--- config.mk ---
export PLATFORM = ihp-sg13g2
export DESIGN_NAME = srt4_host
export DESIGN_NICKNAME = d
export VERILOG_FILES = /design/src/rtl/srt4_host.sv
export SDC_FILE = /design/constraint.sdc
export NUM_CORES = 1
export LEC_CHECK = 0
export BUFFER_PORTS_ARGS = -buffer_cell sg13g2_buf_4
export CELL_PAD_IN_SITES_DETAIL_PLACEMENT = 1
export CELL_PAD_IN_SITES_GLOBAL_PLACEMENT = 2
export CORE_AREA = 25 25 135 138
export CTS_BUF_LIST = sg13g2_buf_4 sg13g2_buf_8 sg13g2_buf_16
export DETAILED_ROUTE_END_ITERATION = 12
export DIE_AREA = 0 0 160 163
export PLACE_DENSITY_LB_ADDON = 0.08
export SLEW_MARGIN = 25
export SYNTH_ARGS = -nofsm -noshare
export SYNTH_HDL_FRONTEND = slang
export SYNTH_SLANG_ARGS = --single-unit
--- constraint.sdc ---
create_clock -name clk -period 2.95 [get_ports clk]
set_input_delay 0 -clock clk [delete_from_list [all_inputs] [get_ports clk]]
set_output_delay 0 -clock clk [all_outputs]
set_load 0.1 [all_outputs]
--- src/rtl/srt4_host.sv ---
// srt4_host: host-side initiator for the byte-serial srt4 divider.
// Takes a dividend/divisor request, sends it to the divider over
// beginSignal/inbus, and collects the quotient and remainder from outbus
// after endSignal. The result is returned over a response handshake.
// Both handshakes follow the same rule: a transfer happens on a rising edge
// where valid and ready are both high. Valid is held until it is taken.
// Ready never depends on the other side's valid.
module srt4_host #(
  parameter int TIMEOUT = 64
) (
  input  logic       clk,
  input  logic       rst,
  input  logic       req_valid,
  output logic       req_ready,
  input  logic [7:0] dividend,
  input  logic [7:0] divisor,
  output logic       rsp_valid,
  input  logic       rsp_ready,
  output logic [7:0] quotient,
  output logic [7:0] remainder,
  output logic       err_dbz,
  output logic       err_tmo,
  output logic       div_begin,
  output logic [7:0] div_inbus,
  input  logic [7:0] div_outbus,
  input  logic       div_end,
  output logic [2:0] dbg_state
);

  typedef enum logic [2:0] {
    IDLE     = 3'd0,
    SEND_DVD = 3'd1,
    SEND_DVS = 3'd2,
    WAIT_END = 3'd3,
    GET_REM  = 3'd4,
    RESP     = 3'd5
  } state_t;

  // The counter only has to reach TIMEOUT-1, so one spare bit is enough.
  localparam int CW = $clog2(TIMEOUT) + 1;

  state_t        state;
  state_t        state_next;
  logic [7:0]    dvd_q;
  logic [7:0]    dvs_q;
  logic [CW-1:0] tmo_cnt;
  logic          tmo_hit;

  assign tmo_hit   = (tmo_cnt == CW'(TIMEOUT - 1));
  assign dbg_state = state;

  // State register
  always_ff @(posedge clk) begin
    if (rst) state <= IDLE;
    else     state <= state_next;
  end

  // Next-state logic. div_end is only examined in WAIT_END, and there it
  // takes priority over the timeout.
  always_comb begin
    state_next = state;
    case (state)
      IDLE:     if (req_valid) state_next = (divisor == 8'd0) ? RESP : SEND_DVD;
      SEND_DVD: state_next = SEND_DVS;
      SEND_DVS: state_next = WAIT_END;
      WAIT_END: begin
        if (div_end)      state_next = GET_REM;
        else if (tmo_hit) state_next = RESP;
      end
      GET_REM:  state_next = RESP;
      RESP:     if (rsp_ready) state_next = IDLE;
      default:  state_next = IDLE;
    endcase
  end

  // Outputs are decoded from state and latched operands only.
  always_comb begin
    req_ready = (state == IDLE);
    rsp_valid = (state == RESP);
    div_begin = (state == SEND_DVD);
    case (state)
      SEND_DVD: div_inbus = dvd_q;
      SEND_DVS: div_inbus = dvs_q;
      WAIT_END: div_inbus = dvs_q;
      default:  div_inbus = 8'd0;
    endcase
  end

  // Datapath: operand latches, result capture, error flags, timeout counter
  always_ff @(posedge clk) begin
    if (rst) begin
      dvd_q     <= 8'd0;
      dvs_q     <= 8'd0;
      quotient  <= 8'd0;
      remainder <= 8'd0;
      err_dbz   <= 1'b0;
      err_tmo   <= 1'b0;
      tmo_cnt   <= '0;
    end else begin
      case (state)
        IDLE: begin
          if (req_valid) begin
            dvd_q <= dividend;
            dvs_q <= divisor;
            // A zero divisor never reaches the divider.
            if (divisor == 8'd0) begin
              quotient  <= 8'hFF;
              remainder <= dividend;
              err_dbz   <= 1'b1;
            end
          end
        end
        SEND_DVS: tmo_cnt <= '0;
        WAIT_END: begin
          tmo_cnt <= tmo_cnt + 1'b1;
          if (div_end) begin
            quotient <= div_outbus;
          end else if (tmo_hit) begin
            err_tmo   <= 1'b1;
            quotient  <= 8'd0;
            remainder <= 8'd0;
          end
        end
        GET_REM:  remainder <= div_outbus;
        RESP: begin
          if (rsp_ready) begin
            err_dbz <= 1'b0;
            err_tmo <= 1'b0;
          end
        end
        default: ;
      endcase
    end
  end

endmodule

==> results of run 1 <==
==> repair_timing <==
item	CTS	global route
hold buffers	19	0
endpoints found under the hold margin	19	0
endpoints found under the setup margin	0	0
==> metrics by stage <==
stage	instances	power, mW
6_report	416	1.372
5_1_grt	416	1.431
4_1_cts	416	1.385
3_5_place_dp	384	1.113
3_3_place_gp	384	1.110
2_1_floorplan	320	1.034
==> cell type report <==
cell class                      count  share of cell area, %
Inverter                           13                  1.190
Sequential cell                    44                  36.25
Timing Repair Buffer              102                  22.67
Clock inverter                      4                 0.3662
Tie cell                           44                  5.371
Clock buffer                        9                  2.197
Multi-Input combinational cell    200                  31.95
==> synth_stat cells (all sizes together), types with 3 or more instances <==
| master | number |
|---|---|
| a21o | 3 |
| a21oi | 28 |
| a221oi | 9 |
| a22oi | 15 |
| and2 | 4 |
| buf | 19 |
| dfrbpq | 44 |
| inv | 13 |
| mux2 | 10 |
| nand2 | 38 |
| nand3 | 6 |
| nor2 | 43 |
| nor2b | 14 |
| nor3 | 6 |
| nor4 | 12 |
| o21ai | 5 |
==> state kept, by name (all words and copies together) (netlist names) <==
name,cells
dvd_q,8
dvs_q,8
quotient,8
remainder,8
tmo_cnt,7
dbg_state,3
err_dbz,1
err_tmo,1
==> worst max-delay path, stage by stage (launching register included) <==
cell and delay [ns]:
dfrbpq_1 0.19, buf_1 0.17, buf_1 0.21, nand3b_1 0.20, nor2_1 0.12, nand2_1 0.10
nand3_1 0.21, mux2_1 0.21
==> cells by family (layout without fill, tap and decap cells) <==
family,after synthesis,in the layout,synth area share [%]
AO/OA/AOI/OAI,60,60,14.50
buffers and inverters,32,128,6.631
flip-flops,44,44,49.55
multiplexers,10,10,4.171
other,1,44,0.1668
AND/OR/NAND/NOR,130,130,24.98
==> layer usage <==
metal | vias up | GRT usage (%) | wire length (microns)
Metal1 | 1225 | - | -
Metal5 | - | 0 | 0
Metal4 | 0 | 0 | 134
Metal3 | 29 | 7.839 | 4155
Metal2 | 982 | 16.02 | 6380
==> power by group through the flow <==
stage	logic, mW	registers, mW	clock network (mW)
after floorplan	0.147	0.887	0
after global placement	0.248	0.862	0
after detailed placement	0.251	0.862	0
after CTS	0.267	0.851	0.267
after global routing	0.287	0.852	0.293
final	0.265	0.851	0.257
==> how the worst max path moves through the flow <==
stage,start,to,slack [ns]
finish,dbg_state[0]$_SDFFE_PP0P_,remainder[0]$_SDFFE_PP0P_,1.42
CTS,dbg_state[0]$_SDFFE_PP0P_,remainder[1]$_SDFFE_PP0P_,1.40
global placement,dbg_state[0]$_SDFFE_PP0P_,remainder[1]$_SDFFE_PP0P_,1.49
global route,dbg_state[0]$_SDFFE_PP0P_,remainder[4]$_SDFFE_PP0P_,1.25
floorplan,dbg_state[1]$_SDFFE_PP0P_,quotient[0]$_SDFFE_PP0P_,1.13
detailed placement,dbg_state[0]$_SDFFE_PP0P_,remainder[3]$_SDFFE_PP0P_,1.43
==> run metrics, run 1 <==
fmax 654.2 MHz; Yosys top cell area share 49.55%; worst setup path class register to register; Seq/Total Area, Yosys 49.55%; final wirelength between 10000 and 15000 microns; WL per Instance 25.65 microns; CTS tree done; DRT Pass-1 Iters 4; r2r endpoint remainder[0]$_SDFFE_PP0P_; layout filler cell count roughly 850; die width approximately 160 microns; worst r2r path cells 7; Placer Congestion 0.5019; startpoint types register; Most used DFF post-synth dfrbpq_1; worst r2r src dbg_state[0]$_SDFFE_PP0P_; PortBufs 60; most frequent cells in the layout buf_4, dfrbpq_1, tiehi, nor2_1, nand2_1; # IOs 61; synthesized area between 0.004 and 0.005 sq mm; max_cap viols 0; area leader, netlist dfrbpq_1; TAP cells 0; largest net degree at the start of global routing 9; slack of the worst reg-to-reg path 1.42 ns; Worst-path clk slew ~0.050 ns; max-fanout violation count 0; post-layout minimum cycle time 1.528 ns; TritonCTS buffer count 9; power share of the clock group 18.7%; CTS H-tree lvls 3; vias in the first global route 2412; DP Worst Slack 1.429 ns; DIE HEIGHT 163 microns; PwrDens 230.8 mW/mm^2; run status completed; NetSw around 0.32 mW; die area 0.02608 sq mm; Max Root-Sink Buffers 2; Inserted Diodes 0; hold path depth 3; nets roughly 440; placed cell area 0.005483 sq mm; Hold WC Path Type input port to register; top post-synthesis cells by area dfrbpq_1, nor2_1, nand2_1, a21oi_1, mux2_1; initial antenna violation count 0; area of the multi-input gates 0.001900 sq mm; most common cell after layout, fill and taps aside buf_4; P_leak 371.8 nW; Comb pwr share 19.3%; Pint 1.049 mW; all-layer global routing usage 5.705%; Worst setup EP type register; Post-Syn Instances 277; setup bufs post-CTS 0; Initial Util 36.27%; HP Start div_outbus[0]; Core ar. 0.01200 sq mm; ANT nets after route 0; post-synthesis cell type count 28; standard-cell rows 29; sw frac about a quarter; dpl hpwl approximately 8600 microns; CP max FO 8; first-pass GRT wire length 16650 microns; Slew @ Worst Pin 0.4498 ns; detailed-route DRC error count 0; Peak VDD IR roughly 0.0028 V; routed vias/inst between 5 and 6; data required time at the worst endpoint 3.06 ns; fin. max-slew vios 0; final hold slack 0.004458 ns; Worst Hold Endpoint quotient[0]$_SDFFE_PP0P_; Avg Synthesized Cell Area 15.71 sq um; area delta synth->final 36.66%; share of cells above drive strength 1 between 10% and 20%; worst skew pair latency 0.23 ns; Sum Neg Setup Slack 0 ns; clock skew 0.005400 ns; post-synthesis register bit count 44; Data arrival, critical path 1.64 ns; Tcrit/Tclk final 51.81%; vias 2236; Max-slew headroom approximately 82%; post-CTS sizing 0; clk sink count 44; yosys warns 1; CTS root buffer buf_4; gr ovfl total 0; Final Util about half; Seq pwr share 62.0%; FF/Latch Area ~0.0022 sq mm; RSZ-0062 raised after global routing no; PnR worst setup slack 1.422 ns; final setup vio count 0; drt first-iter violations ~120; final hold vios 0; design area 0.005946 sq mm
Power figures use the tool's default switching activity.
==> run 2: changes to the inputs <==
--- a/config.mk
+++ b/config.mk
@@ -8,10 +8,10 @@
 export BUFFER_PORTS_ARGS = -buffer_cell sg13g2_buf_4
 export CELL_PAD_IN_SITES_DETAIL_PLACEMENT = 1
 export CELL_PAD_IN_SITES_GLOBAL_PLACEMENT = 2
-export CORE_AREA = 25 25 135 138
+export CORE_AREA = 25 25 145 148
 export CTS_BUF_LIST = sg13g2_buf_4 sg13g2_buf_8 sg13g2_buf_16
 export DETAILED_ROUTE_END_ITERATION = 12
-export DIE_AREA = 0 0 160 163
+export DIE_AREA = 0 0 170 173
 export PLACE_DENSITY_LB_ADDON = 0.08
 export SLEW_MARGIN = 25
 export SYNTH_ARGS = -nofsm -noshare
==> constraint.sdc (replaced) <==
create_clock -name clk -period 1.3 [get_ports clk]
set_input_delay 0 -clock clk [delete_from_list [all_inputs] [get_ports clk]]
set_output_delay 0 -clock clk [all_outputs]
set_load 0.1 [all_outputs]
==> run metrics, run 2 (synthesis results as in run 1) <==
vias in the first global route 2503 (+3.8%); PortBufs 60 (unchanged); final hold vios 0 (unchanged); DIE HEIGHT 173 microns (+6.1%); routed vias/inst 5.299 (-1.4%); Sum Neg Setup Slack 0 ns (unchanged); detailed-route DRC error count 0 (unchanged); Slowest cell on crit path dfrbpq_2; RSZ-0062 raised after global routing yes; dpl hpwl 8985 microns (+4.3%); CTS tree done; most common cell after layout, fill and taps aside buf_4; WL per Instance 26.33 microns (+2.7%); initial antenna violation count 0 (unchanged); TAP cells 0 (unchanged); Slew @ Worst Pin 0.3994 ns (-0.05047 ns); gr ovfl total 0 (unchanged); # IOs 61 (unchanged); share of cells above drive strength 1 21.11% (+3.6 points); die area 0.02941 sq mm (+13%); die width 170 microns (+6.3%); run status completed; P_leak 517.8 nW (+39%); area delta synth->final 41.74%; post-layout minimum cycle time 1.184 ns (-0.3443 ns); Data arrival, critical path 1.28 ns (-0.36 ns); most frequent cells in the layout buf_4, tiehi, nor2_1, dfrbpq_1, nand2_1; Hold WC Path Type input port to register; fmax 844.5 MHz (+29%); final hold slack 0.01547 ns (+0.01101 ns); TritonCTS buffer count 9 (unchanged); final wirelength 11350 microns (+6.4%); Placer Congestion 0.5026 (+0.14%); clk sink count 44 (unchanged); worst setup path class register to register; vias 2284 (+2.1%); first-pass GRT wire length 17550 microns (+5.4%); worst skew pair latency 0.23 ns (about the same); PwrDens 515.9 mW/mm^2 (+120%); fin. max-slew vios 0 (unchanged); nets 455 (+2.7%); crit-path cells buf_1, nor2b_1, a21o_1, a22oi_1, mux2_1, nor3_1; CTS H-tree lvls 3 (unchanged); max-fanout violation count 0 (unchanged); Initial Util 30.10% (-6.2 points); layout filler cell count 1036 (+22%); startpoint types register; CTS root buffer buf_4; all-layer global routing usage 5.369% (-0.34 points); max_cap viols 0 (unchanged); Worst-path clk slew 0.05 ns (about the same); final setup vio count 0 (unchanged); setup bufs post-CTS 0 (unchanged); Worst setup EP type register; largest net degree at the start of global routing 9 (unchanged); Worst path max stage delay 0.23 ns (+0.02 ns); Max Root-Sink Buffers 2 (unchanged); Max-slew headroom 84.07% (+2.0 points); Inserted Diodes 0 (unchanged); Peak VDD IR 0.007011 V (+150%); clock skew 0.005192 ns (-0.0002078 ns); ANT nets after route 0 (unchanged); data required time at the worst endpoint 1.39 ns (-1.67 ns); drt first-iter violations 76 (-35%); DRT Pass-1 Iters 4 (unchanged); standard-cell rows 32 (+10%); CP max FO 8 (unchanged); Core ar. 0.01446 sq mm (+21%); Tcrit/Tclk final 91.09% (+39 points)
[run 2: worst paths after layout]
check,cells after the start,start,slack (ns),to
setup / recovery,6,dbg_state[2]$_SDFFE_PP0P_,0.12,dbg_state[2]$_SDFFE_PP0P_
hold / removal,3,div_outbus[6],0.02,quotient[6]$_SDFFE_PP0P_
setup reg to reg,6,dbg_state[2]$_SDFFE_PP0P_,0.12,dbg_state[2]$_SDFFE_PP0P_
hold reg to reg,2,dvs_q[6]$_SDFFE_PP0P_,0.31,dvs_q[6]$_SDFFE_PP0P_
[run 2: stage by stage]
stage / power [mW] / util, % / worst slack, ns / instances / instance area, sq um
2_1_floorplan: 2.356 / - / -0.3581 / 320 / 4714
3_3_place_gp: 2.547 / 38.69 / 0.1144 / 391 / 5594
3_5_place_dp: 2.550 / 38.69 / 0.1294 / 391 / 5594
4_1_cts: 3.214 / 42.48 / 0.02610 / 430 / 6142
5_1_grt: 3.333 / 42.66 / -0.005803 / 431 / 6167
6_report: 3.182 / 42.66 / 0.1158 / 431 / 6167
[run 2: area by class of cell]
type	instances	area (sq um)	area share [%]
Clock buffer	9	130.6	2.118
Clock inverter	7	38.10	0.6178
Inverter	13	114.3	1.853
Multi-Input combinational cell	200	1911	30.98
Sequential cell	44	2161	35.04
Tie cell	44	319.3	5.178
Timing Repair Buffer	114	1493	24.21
[run 2: report_power, final]
| part | switching, mW | total, mW | internal [mW] |
|---|---|---|---|
| Combinational | 0.397 | 0.627 | 0.230 |
| Sequential | 0.0324 | 1.94 | 1.91 |
| Clock | 0.343 | 0.615 | 0.271 |
[run 2: what timing repair did]
action	4_1_cts	5_1_grt
hold buffers	23	1
resized for setup	2	2
endpoints found under the setup margin	8	8
hold endpoints to repair	23	1
cloned	0	0
[run 2: layer usage]
| metal | global-route usage, % | vias to the layer above | wire length (microns) |
|---|---|---|---|
| Metal1 | - | 1255 | - |
| Metal2 | 14.24 | 1019 | 6671 |
| Metal3 | 7.883 | 10 | 4577 |
| Metal4 | 0 | 0 | 99 |
| Metal5 | 0 | - | 0 |
[run 2: critical path, delay by kind of cell (launching register included)]
family / cells / cell delay (ns)
and+or+nand+nor: 2 / 0.28
muxes: 1 / 0.14
DFF: 1 / 0.23
buffers and inverters: 1 / 0.17
AOI/OAI and AO/OA: 2 / 0.21
==> run 3: changes to the inputs <==
--- a/config.mk
+++ b/config.mk
@@ -6,12 +6,12 @@
 export NUM_CORES = 1
 export LEC_CHECK = 0
 export BUFFER_PORTS_ARGS = -buffer_cell sg13g2_buf_4
-export CELL_PAD_IN_SITES_DETAIL_PLACEMENT = 1
-export CELL_PAD_IN_SITES_GLOBAL_PLACEMENT = 2
-export CORE_AREA = 25 25 145 148
+export CELL_PAD_IN_SITES_DETAIL_PLACEMENT = 0
+export CELL_PAD_IN_SITES_GLOBAL_PLACEMENT = 1
+export CORE_AREA = 25 25 133 136
 export CTS_BUF_LIST = sg13g2_buf_4 sg13g2_buf_8 sg13g2_buf_16
 export DETAILED_ROUTE_END_ITERATION = 12
-export DIE_AREA = 0 0 170 173
+export DIE_AREA = 0 0 158 161
 export PLACE_DENSITY_LB_ADDON = 0.08
 export SLEW_MARGIN = 25
 export SYNTH_ARGS = -nofsm -noshare
==> run metrics, run 3 (synthesis results as in run 1) <==
design area 0.006185 sq mm (+0.29%); fmax 874.1 MHz (+3.5%); Inserted Diodes 0 (unchanged); Metal2 layer wirelength in the final routing 5614 microns (-16%); DRT Pass-1 Iters 4 (unchanged); all-layer global routing usage 5.669% (+0.30 points); Max-slew headroom 85.73% (+1.7 points); initial antenna violation count 0 (unchanged); Tcrit/Tclk final 88.01% (-3.1 points); Hold WC Path Type input port to register; Worst Hold Endpoint quotient[7]$_SDFFE_PP0P_; post-layout minimum cycle time 1.144 ns (-0.04010 ns); share of cells above drive strength 1 21.11% (unchanged); most common cell after layout, fill and taps aside buf_4; Placer Congestion 0.5008 (-0.36%); TAP cells 0 (unchanged); Metal4 global-route usage 0% (unchanged); first-pass GRT wire length 15830 microns (-9.8%); placed cells 388 (-0.77%); worst setup path class register to output pin; worst skew pair latency 0.23 ns (about the same); data required time at the worst endpoint 1.30 ns (-0.09 ns); drt first-iter violations 118 (+55%); PwrDens 509.9 mW/mm^2 (-1.2%); vias 2321 (+1.6%); RSZ-0062 raised after global routing no; nets 456 (+0.22%); startpoint types register; slack of the worst reg-to-reg path 0.16 ns (+0.04 ns); clock skew 0.005653 ns (+0.0004614 ns); HP Start div_outbus[7]; standard-cell rows 28 (-13%); layout filler cell count 667 (-36%); fin. max-slew vios 0 (unchanged); P_leak 360.7 nW (-30%); Top Usage Layer GRT Metal2; Slew @ Worst Pin 0.3578 ns (-0.04160 ns); die area 0.02544 sq mm (-14%); die width 158 microns (-7.1%); # IOs 61 (unchanged); PortBufs 60 (unchanged); hold path depth 3 (unchanged); largest net degree at the start of global routing 9 (unchanged); Worst-path clk slew 0.04 ns (about the same); final wirelength 10400 microns (-8.3%); run status completed; fin cells 431 (unchanged); most frequent cells in the layout buf_4, tiehi, nor2_1, dfrbpq_1, nand2_1; worst r2r path cells 7 (+1); r2r endpoint dbg_state[2]$_SDFFE_PP0P_; GRT Metal3 Usage 9.041% (+1.2 points); Metal2 GRT Util 14.13% (-0.11 points); WL per Instance 24.13 microns (-8.3%); Worst setup EP type output pin; clk sink count 44 (unchanged); detailed-route DRC error count 0 (unchanged); dpl hpwl 8179 microns (-9.0%); Max Root-Sink Buffers 2 (unchanged); worst r2r src dbg_state[2]$_SDFFE_PP0P_; final setup vio count 0 (unchanged); routed vias/inst 5.385 (+1.6%); Core ar. 0.01138 sq mm (-21%); placed cell area 0.005565 sq mm (-0.52%); max-fanout violation count 0 (unchanged); Metal3 wire len 4672 microns (+2.1%); TritonCTS buffer count 9 (unchanged); ANT nets after route 0 (unchanged); CP max FO 8 (unchanged); routed length on Metal4 109 microns (+10%); final hold vios 0 (unchanged); Peak VDD IR 0.01034 V (+47%); vias in the first global route 2385 (-4.7%); area delta synth->final 42.16%; Data arrival, critical path 1.14 ns (-0.14 ns); CTS tree done; DIE HEIGHT 161 microns (-6.9%); gr ovfl total 0 (unchanged); Initial Util 38.23% (+8.1 points); max_cap viols 0 (unchanged); CTS H-tree lvls 3 (unchanged); CTS root buffer buf_4
run 3: cell types whose count changed in the layout (fill, tap and decap cells not counted):
cell,delta
buf_2,-1
buf_4,+1
buf_8,+1
inv_1,-1
nand2b_1,+1
nand2b_2,-1
run 3: where the power goes:
group          total, mW  switching [mW]  internal [mW]
sequential          1.94          0.0292           1.91
combinational      0.627           0.394          0.233
clock              0.589           0.321          0.269
run 3: worst max-delay path by stage:
stage / start / endpoint / slack, ns / cells past startpoint
floorplan: dbg_state[1]$_SDFFE_PP0P_ / quotient[0]$_SDFFE_PP0P_ / -0.36 / 8
global placement: tmo_cnt[0]$_SDFFE_PP0P_ / remainder[7]$_SDFFE_PP0P_ / 0.12 / 5
detailed placement: tmo_cnt[0]$_SDFFE_PP0P_ / remainder[4]$_SDFFE_PP0P_ / 0.1 / 5
CTS: dbg_state[2]$_SDFFE_PP0P_ / div_inbus[2] / 0.04 / 6
global route: dbg_state[0]$_SDFFE_PP0P_ / div_inbus[7] / 0.03 / 6
finish: dbg_state[1]$_SDFFE_PP0P_ / div_inbus[7] / 0.16 / 6
run 3: worst max-delay path, cell delays in order, from the launching register on:
cell      delay [ns]
dfrbpq_2        0.23
buf_1           0.12
nor2b_2         0.13
buf_4           0.13
a22oi_1         0.11
inv_4           0.04
buf_4           0.16
run 3: layout make-up:
class | instances | area [sq um] | share of cell area [%]
Sequential cell | 44 | 2161 | 34.94
Multi-Input combinational cell | 200 | 1905 | 30.80
Timing Repair Buffer | 115 | 1522 | 24.61
Tie cell | 44 | 319.3 | 5.163
Clock buffer | 9 | 130.6 | 2.112
Inverter | 13 | 114.3 | 1.848
Clock inverter | 6 | 32.66 | 0.5280
run 3: metrics by stage:
step                TNS [ns]  worst slack, ns  hold slack (ns)  utilization, %  power (mW)
floorplan             -8.496          -0.3581          0.08617               -       2.356
global placement           0           0.1193           0.1766           48.90       2.531
detailed placement         0          0.09719           0.1791           48.90       2.537
CTS                        0          0.03872         0.005968           53.83       3.178
global route               0          0.03382        0.0002541           54.35       3.294
finish                     0           0.1559         0.007796           54.35       3.154
run 3: timing repair:
item,4_1_cts,5_1_grt
endpoints found under the setup margin,8,24
cloned,0,0
hold endpoints to repair,24,0
hold buffers,24,0
setup buffers,0,4
pin swaps,0,3
gates resized for setup,2,2
run 3: routing by layer:
metal / vias up / part of all wire (%)
Metal1: 1254 / -
Metal2: 1042 / 54
Metal4: 2 / 1.0
Metal5: - / 0.048
Metal3: 23 / 45
